===== config.mk =====
export PLATFORM = ihp-sg13g2
export DESIGN_NAME = pc_fetch_seq
export DESIGN_NICKNAME = d
export VERILOG_FILES = /design/src/rtl/pc_fetch_pkg.sv /design/src/rtl/pc_fetch_seq_plus4.sv /design/src/rtl/pc_fetch_seq.sv
export SDC_FILE = /design/constraint.sdc
export NUM_CORES = 1
export LEC_CHECK = 0
export CORE_ASPECT_RATIO = 0.6
export CORE_MARGIN = 30
export CORE_UTILIZATION = 56
export DETAILED_ROUTE_END_ITERATION = 10
export DONT_BUFFER_PORTS = 1
export GPL_ROUTABILITY_DRIVEN = 0
export PLACE_DENSITY = 0.78
export SLEW_MARGIN = 30
export SYNTH_ARGS = -nofsm -noshare
export SYNTH_HDL_FRONTEND = slang
export SYNTH_SLANG_ARGS = --single-unit

===== constraint.sdc =====
create_clock -name clk -period 1.4 [get_ports clk]
set_input_delay 0.07 -clock clk [delete_from_list [all_inputs] [get_ports clk]]
set_output_delay 0.07 -clock clk [all_outputs]
set_load 0.05 [all_outputs]

===== src/rtl/pc_fetch_pkg.sv =====
// Shared types and helpers for the fetch-PC sequencer.
package pc_fetch_pkg;

  localparam int unsigned XLEN       = 32;
  localparam int unsigned INSN_BYTES = 4;

  typedef enum logic [1:0] {
    StBoot,
    StRun,
    StTrap
  } state_e;

  function automatic logic is_aligned(input logic [XLEN-1:0] addr);
    return addr[1:0] == 2'b00;
  endfunction

endpackage


===== src/rtl/pc_fetch_seq_plus4.sv =====
// Next-sequential-PC adder: pc + one instruction, wrapping mod 2^XLEN.
module pc_fetch_seq_plus4
  import pc_fetch_pkg::*;
(
  input  logic [XLEN-1:0] a_i,
  output logic [XLEN-1:0] sum_o
);

  assign sum_o = a_i + XLEN'(INSN_BYTES);

endmodule


===== src/rtl/pc_fetch_seq.sv =====
// RV32I fetch-PC sequencer: BOOT/RUN/TRAP, valid/ready fetch requests, redirects.
// Optional fetch_cnt output when PC_FETCH_CNT_EN is defined.
module pc_fetch_seq #(
  parameter int unsigned    XLEN      = 32,
  parameter logic [XLEN-1:0] RESET_VEC = 32'h0000_0000
) (
  input  logic            clk,
  input  logic            rst_n,
  input  logic            stall,
  input  logic            redir_valid,
  input  logic [XLEN-1:0] redir_target,
  input  logic            trap_clr,
  output logic            imem_req_valid,
  input  logic            imem_req_ready,
  output logic [XLEN-1:0] imem_addr,
  output logic            misalign,
  output logic [XLEN-1:0] trap_addr
`ifdef PC_FETCH_CNT_EN
  ,
  output logic [31:0]     fetch_cnt
`endif
);

  import pc_fetch_pkg::*;

  state_e          state_q, state_d;
  logic [XLEN-1:0] pc_q, pc_d;
  logic [XLEN-1:0] trap_addr_q, trap_addr_d;
  logic [XLEN-1:0] pc_plus4;
  logic            accept;

  // Adder is fixed at the package width; only XLEN == 32 is supported.
  pc_fetch_seq_plus4 u_plus4 (
    .a_i   (pc_q),
    .sum_o (pc_plus4)
  );

  assign imem_req_valid = (state_q == StRun) && !stall;
  assign accept         = imem_req_valid && imem_req_ready;
  assign imem_addr      = pc_q;
  assign misalign       = (state_q == StTrap);
  assign trap_addr      = trap_addr_q;

  always_comb begin
    state_d     = state_q;
    pc_d        = pc_q;
    trap_addr_d = trap_addr_q;
    unique case (state_q)
      StBoot, StRun: begin
        // Redirect wins over advance and stall; the old-pc handshake still counts.
        if (redir_valid) begin
          if (is_aligned(redir_target)) begin
            pc_d    = redir_target;
            state_d = StRun;
          end else begin
            trap_addr_d = redir_target;
            state_d     = StTrap;
          end
        end else if (state_q == StBoot) begin
          state_d = StRun;
        end else if (accept) begin
          pc_d = pc_plus4;
        end
      end
      StTrap: begin
        if (trap_clr) begin
          pc_d    = RESET_VEC;
          state_d = StBoot;
        end
      end
      default: state_d = StBoot;
    endcase
  end

  always_ff @(posedge clk or negedge rst_n) begin
    if (!rst_n) begin
      state_q     <= StBoot;
      pc_q        <= RESET_VEC;
      trap_addr_q <= '0;
    end else begin
      state_q     <= state_d;
      pc_q        <= pc_d;
      trap_addr_q <= trap_addr_d;
    end
  end

`ifdef PC_FETCH_CNT_EN
  logic [31:0] fetch_cnt_q;

  always_ff @(posedge clk or negedge rst_n) begin
    if (!rst_n) begin
      fetch_cnt_q <= '0;
    end else if ((state_q == StTrap) && trap_clr) begin
      fetch_cnt_q <= '0;
    end else if (accept) begin
      fetch_cnt_q <= fetch_cnt_q + 32'd1;
    end
  end

  assign fetch_cnt = fetch_cnt_q;
`endif

endmodule


==> run summary, run 1 <==
TritonCTS clock tree = built
H-tree depth = 4
Layout area overhead = 23.9%
slew margin rel. = 0.861
Seq/Total Area, Yosys = 0.526
Slew Viols, Final = 0
Tap Count = 0
pwr/cell area = 849 mW/mm^2
cts bufs inserted = 17
Metal4 WL = 536 um
Pre-Repair DR Iteration Count = 4
WP data arrival = 1.53 ns
Hold Path Class = in2reg
initial antenna violation count = 0
largest net degree at the start of global routing = 67
most common cell after layout, fill and taps aside = buf_1
post-synthesis mux area share = 0.0944
Worst Path Max Fanout = 6
cell count after synthesis = 350
WL/cell = 34.6 um
hold violation count in the final report = 0
Port Buf Inserts = 0
Placeable Area = 0.0107 sq mm
Critical R2R Capture = imem_addr[29]
Compound-Gate Fraction of Synth Area = 0.112
Clock transition at path regs = 0.03 ns
pins over their fanout limit = 2
post-CTS setup buffers = 0
Die X-Extent = 195 um
share of cells above drive strength 1 = 0.0903
placed instance count = 392
Mapped Area = 0.00615 sq mm
row count = 21
Initial Utilization = 0.575
vias in the first global route = 3197
xor and xnor area share after synthesis = 0.00236
DRC = 0
# IOs = 104
nets@finish = 491
vias = 3132
CP Data Required Time = 1.62 ns
Setup CP Type = reg2reg
syn_nets = 388
#FFs+latches synth = 66
max-cap violations = 0
Avg Vias per Cell = 6.74
most frequent cells in the layout = buf_1, dfrbpq_1, dlygate4sd3_1, mux2_1, o21ai_1
Antenna Nets Post-Route = 0
R2R Setup Slk = 0.08 ns
failing checks = max-fanout violations
first-pass GRT wire length = 23800 um
Yosys warning total = 1
clk buf depth = 2
root buf cell = buf_4
maximum VDD drop = 19800 uV
Hold Path Sink = imem_addr[23]
top post-synthesis cells by area = dfrbpq_1, mux2_1, a22oi_1
post-layout min period = 1.32 ns
1st-iter DRT viols = 236
Tot Pwr = 6.47 mW
RSZ-0062 raised after global routing = true
GRT Total Usage = 0.0775
Metal3 WL = 8220 um
worst-skew pair later-pin latency = 0.34 ns
main combinational cell family by area after synthesis = simple AND/OR/NAND/NOR gates
Max stage delay on crit path = 0.29 ns
Leak = 253 nW
R2R depth = 5
wire length on Metal2 = 7350 um
maximum clock rate = 0.759 GHz
clock skew = 0.00928 ns
hpwl dp = 11900 um
Critical R2R Launch = imem_addr[3]
WL final = 16100 um
Final setup viols = 0
GR Overflow Total = 0
kind of launch point of the worst setup path = flip-flop
number of library cell types mapped by synthesis = 27
crit share post-route = 0.941
Slowest-stage cell, CP = or4_1
status = complete, but fails checks
Hold Path Cell Cnt = 4
Die H = 141 um
syn_area_per_cell = 17.6 sq um
diode count = 0
Cell Chain, Critical Path = and4_1 -> nand3_1 -> or4_1 -> nor4_1 -> o21ai_1
Simple-Gate Fraction of Synth Area = 0.228
Least-Margin Pin Slew = 0.349 ns
biggest area consumer among synthesized cells = dfrbpq_1
min-delay src = redir_valid
Non-Filler Instances = 465
TritonCTS Sinks = 66
crit end category = flip-flop
post-synth top area share = 0.526
DIE AREA = 0.0276 sq mm
[worst max-delay path, delay by kind of cell (launching register included)]
family | cells | cell delay, ns
DFF | 1 | 0.20
AOI/OAI and AO/OA | 1 | 0.09
and+or+nand+nor | 4 | 0.90
[cells in the mapped netlist, drive strengths merged]
master	n
dfrbpq	66
mux2	32
o21ai	29
a22oi	28
nand2	26
nand3	24
buf	20
nor2	16
and2	15
nand4	15
inv	14
nor2b	11
nor3	11
a21oi	8
nor4	8
nand2b	6
a21o	4
and3	4
and4	3
or3	3
or4	3
nand3b	2
or2	1
xnor2	1
[through the flow]
step / util / setup TNS (ns) / setup slack (ns) / cell area (sq um) / hold WS (ns)
final: 0.712 / 0 / 0.0824 / 7620 / 0.0298
after global routing: 0.712 / -0.00173 / -0.000924 / 7620 / 0.0324
after detailed placement: 0.605 / 0 / 0.104 / 6480 / 0.201
after CTS: 0.703 / 0 / 0.0901 / 7520 / -0.141
after floorplan: - / 0 / 0.0160 / 6170 / 0.167
after global placement: 0.605 / 0 / 0.142 / 6480 / 0.201
[layout make-up]
| type | count | area, sq um |
|---|---|---|
| Clock inverter | 14 | 76.2 |
| Fill cell | 459 | 3080 |
| Clock buffer | 17 | 392 |
| Timing Repair Buffer | 104 | 1130 |
| Sequential cell | 66 | 3260 |
| Inverter | 14 | 76.2 |
| Multi-Input combinational cell | 250 | 2690 |
[sequential cells by signal, indices dropped and copies added, names as in the netlist]
signal and cells:
state_q 2, trap_addr 32, imem_addr 32
[routing by layer]
layer	global-route usage	part of all wire	up-vias
Metal2	0.172	0.46	1484
Metal1	-	-	1542
Metal3	0.141	0.51	106
Metal5	0	0	-
Metal4	0.00114	0.033	0
[worst max path at each step]
stage,start,to,slack (ns),depth (start not counted)
after detailed placement,imem_addr[5],imem_addr[30],0.10,6
after global routing,imem_addr[14],imem_addr[31],-0.0009,5
final,imem_addr[3],imem_addr[29],0.08,5
after CTS,imem_addr[5],imem_addr[30],0.09,6
after floorplan,imem_addr[12],imem_addr[31],0.02,5
after global placement,imem_addr[17],imem_addr[31],0.14,5
[what timing repair did]
item,in CTS,in global routing
endpoints found under the setup margin,0,3
hold buffers,35,2
gates resized for setup,0,2
endpoints found under the hold margin,130,66
[cells by family after synthesis]
group                     count (synthesis)
DFF                                      66
muxes                                    32
and+or+nand+nor                         148
xor gates and xnor gates                  1
AOI/OAI and AO/OA                        69
buffers and inverters                    34
[power by group]
part           switching, mW  total [mW]  internal (mW)
clock network          0.571        1.46          0.891
registers              0.592        3.73           3.14
logic                  0.864        1.28          0.419
total                   2.03        6.47           4.45
No activity file was read; power rests on OpenSTA's default activity.
==> run 2, diff against run 1 <==
--- a/config.mk
+++ b/config.mk
@@ -5,9 +5,11 @@
 export SDC_FILE = /design/constraint.sdc
 export NUM_CORES = 1
 export LEC_CHECK = 0
+export ABC_CLOCK_PERIOD_IN_PS = 1400
 export CORE_ASPECT_RATIO = 0.6
 export CORE_MARGIN = 30
 export CORE_UTILIZATION = 56
+export CTS_BUF_LIST = sg13g2_buf_16
 export DETAILED_ROUTE_END_ITERATION = 10
 export DONT_BUFFER_PORTS = 1
 export GPL_ROUTABILITY_DRIVEN = 0
==> run summary, run 2 (synthesis results as in run 1) <==
Die H = 141 um
# IOs = 104
Hold Path Sink = imem_addr[9]
row count = 21
Setup CP Type = reg2reg
Die X-Extent = 195 um
Tot Pwr = 7.49 mW
RSZ-0062 raised after global routing = true
diode count = 0
post-layout min period = 1.33 ns
Hold Path Cell Cnt = 2
WL final = 16200 um
Slew Viols, Final = 0
WL/cell = 34.9 um
pwr/cell area = 938 mW/mm^2
switching pwr = 2.16 mW
Filler cells = 440
Setup TNS Final = 0 ns
Critical R2R Capture = imem_addr[27]
Layout area overhead = 29.9%
maximum VDD drop = 13600 uV
GR Overflow Total = 0
WP data arrival = 1.42 ns
most frequent cells in the layout = buf_1, dfrbpq_1, dlygate4sd3_1, mux2_1, o21ai_1
Non-Filler Instances = 464
area occupied by multi-input gates = 0.00269 sq mm
R2R depth = 6
Least-Margin Pin Slew = 0.398 ns
Sw Share = 0.288
clock skew = 0.0109 ns
vias in the first global route = 3124
Reg power frac = 0.499
Antenna Nets Post-Route = 0
Port Buf Inserts = 0
Design Area, Final = 0.00799 sq mm
placed cell areas = 0.00648 sq mm
vias = 3125
clk buf depth = 2
Avg Vias per Cell = 6.73
pins over their fanout limit = 3
min-delay src = redir_target[9]
failing checks = max-fanout violations
1st-iter DRT viols = 300
largest net degree at the start of global routing = 56
Hold Path Class = in2reg
clock group share of total power = 0.333
cts bufs inserted = 17
Critical R2R Launch = imem_addr[5]
worst hold slack = 0.0147 ns
max-cap violations = 0
R2R Setup Slk = 0.07 ns
nets@finish = 490
Final setup viols = 0
kind of launch point of the worst setup path = flip-flop
Leak = 240 nW
status = complete, but fails checks
Tap Count = 0
Initial Utilization = 0.575
hold violation count in the final report = 0
share of cells above drive strength 1 = 0.0948
slew margin rel. = 0.841
initial antenna violation count = 0
worst-skew pair later-pin latency = 0.22 ns
register cell area after layout = 0.00326 sq mm
crit end category = flip-flop
Placeable Area = 0.0107 sq mm
root buf cell = buf_16
GRT Total Usage = 0.0787
crit share post-route = 0.952
CP Data Required Time = 1.49 ns
logic gate share of total power = 0.168
Pint = 5.34 mW
Worst Path Max Fanout = 6
placed instance count = 392
DRC = 0
TritonCTS clock tree = built
H-tree depth = 4
hpwl dp = 11900 um
first-pass GRT wire length = 24000 um
TritonCTS Sinks = 66
Pre-Repair DR Iteration Count = 4
Clock transition at path regs = 0.02 ns
most common cell after layout, fill and taps aside = buf_1
DIE AREA = 0.0276 sq mm
maximum clock rate = 0.750 GHz
## run 2: cell types whose count changed in the layout (fill, tap and decap cells not counted), sizes merged
cell         change
dlygate4sd3      -1
## run 2: how the worst max path moves through the flow
stage,startpoint,to,cells after the start
floorplan,imem_addr[12],imem_addr[31],5
finish,imem_addr[5],imem_addr[27],6
CTS,imem_addr[17],imem_addr[30],6
global placement,imem_addr[17],imem_addr[31],5
detailed placement,imem_addr[5],imem_addr[30],6
global route,imem_addr[14],imem_addr[27],6
## run 2: critical path, stage by stage (launching register included)
cell and delay, ns:
dfrbpq_2 0.19, and4_1 0.24, nand3_1 0.19, or4_1 0.27
buf_1 0.10, nor3_1 0.12, o21ai_1 0.09
## run 2: routing by layer
metal,vias up,GRT usage,part of all wire,routed length (um)
Metal5,-,0,0,0
Metal4,0,0.000650,0.023,377
Metal3,94,0.138,0.50,8040
Metal2,1484,0.180,0.48,7790
Metal1,1547,-,-,-
## run 2: final cells by class
type	instances	share of cell area
inverter	14	0.00954
sequential	66	0.407
clock buffer	17	0.0965
multi-input combinational	250	0.337
clock inverter	14	0.00954
timing repair buffer	103	0.140
## run 2: power by group through the flow
stage	sequential (mW)	combinational (mW)	clock [mW]
6_report	3.74	1.26	2.49
4_1_cts	3.75	1.24	2.50
2_1_floorplan	4.09	0.460	0
3_5_place_dp	3.76	1.17	0
5_1_grt	3.79	1.36	2.61
3_3_place_gp	3.74	1.14	0
## run 2: per-stage QoR
step / setup WS (ns) / utilization
2_1_floorplan: 0.0160 / -
4_1_cts: 0.0728 / 0.733
3_3_place_gp: 0.142 / 0.605
5_1_grt: -0.00918 / 0.746
3_5_place_dp: 0.104 / 0.605
6_report: 0.0675 / 0.746
## run 2: timing repair
action / in CTS / in global routing
hold buffers: 32 / 4
endpoints found under the setup margin: 0 / 6
hold endpoints to repair: 54 / 44
gates resized for setup: 0 / 3
setup buffers: 0 / 3
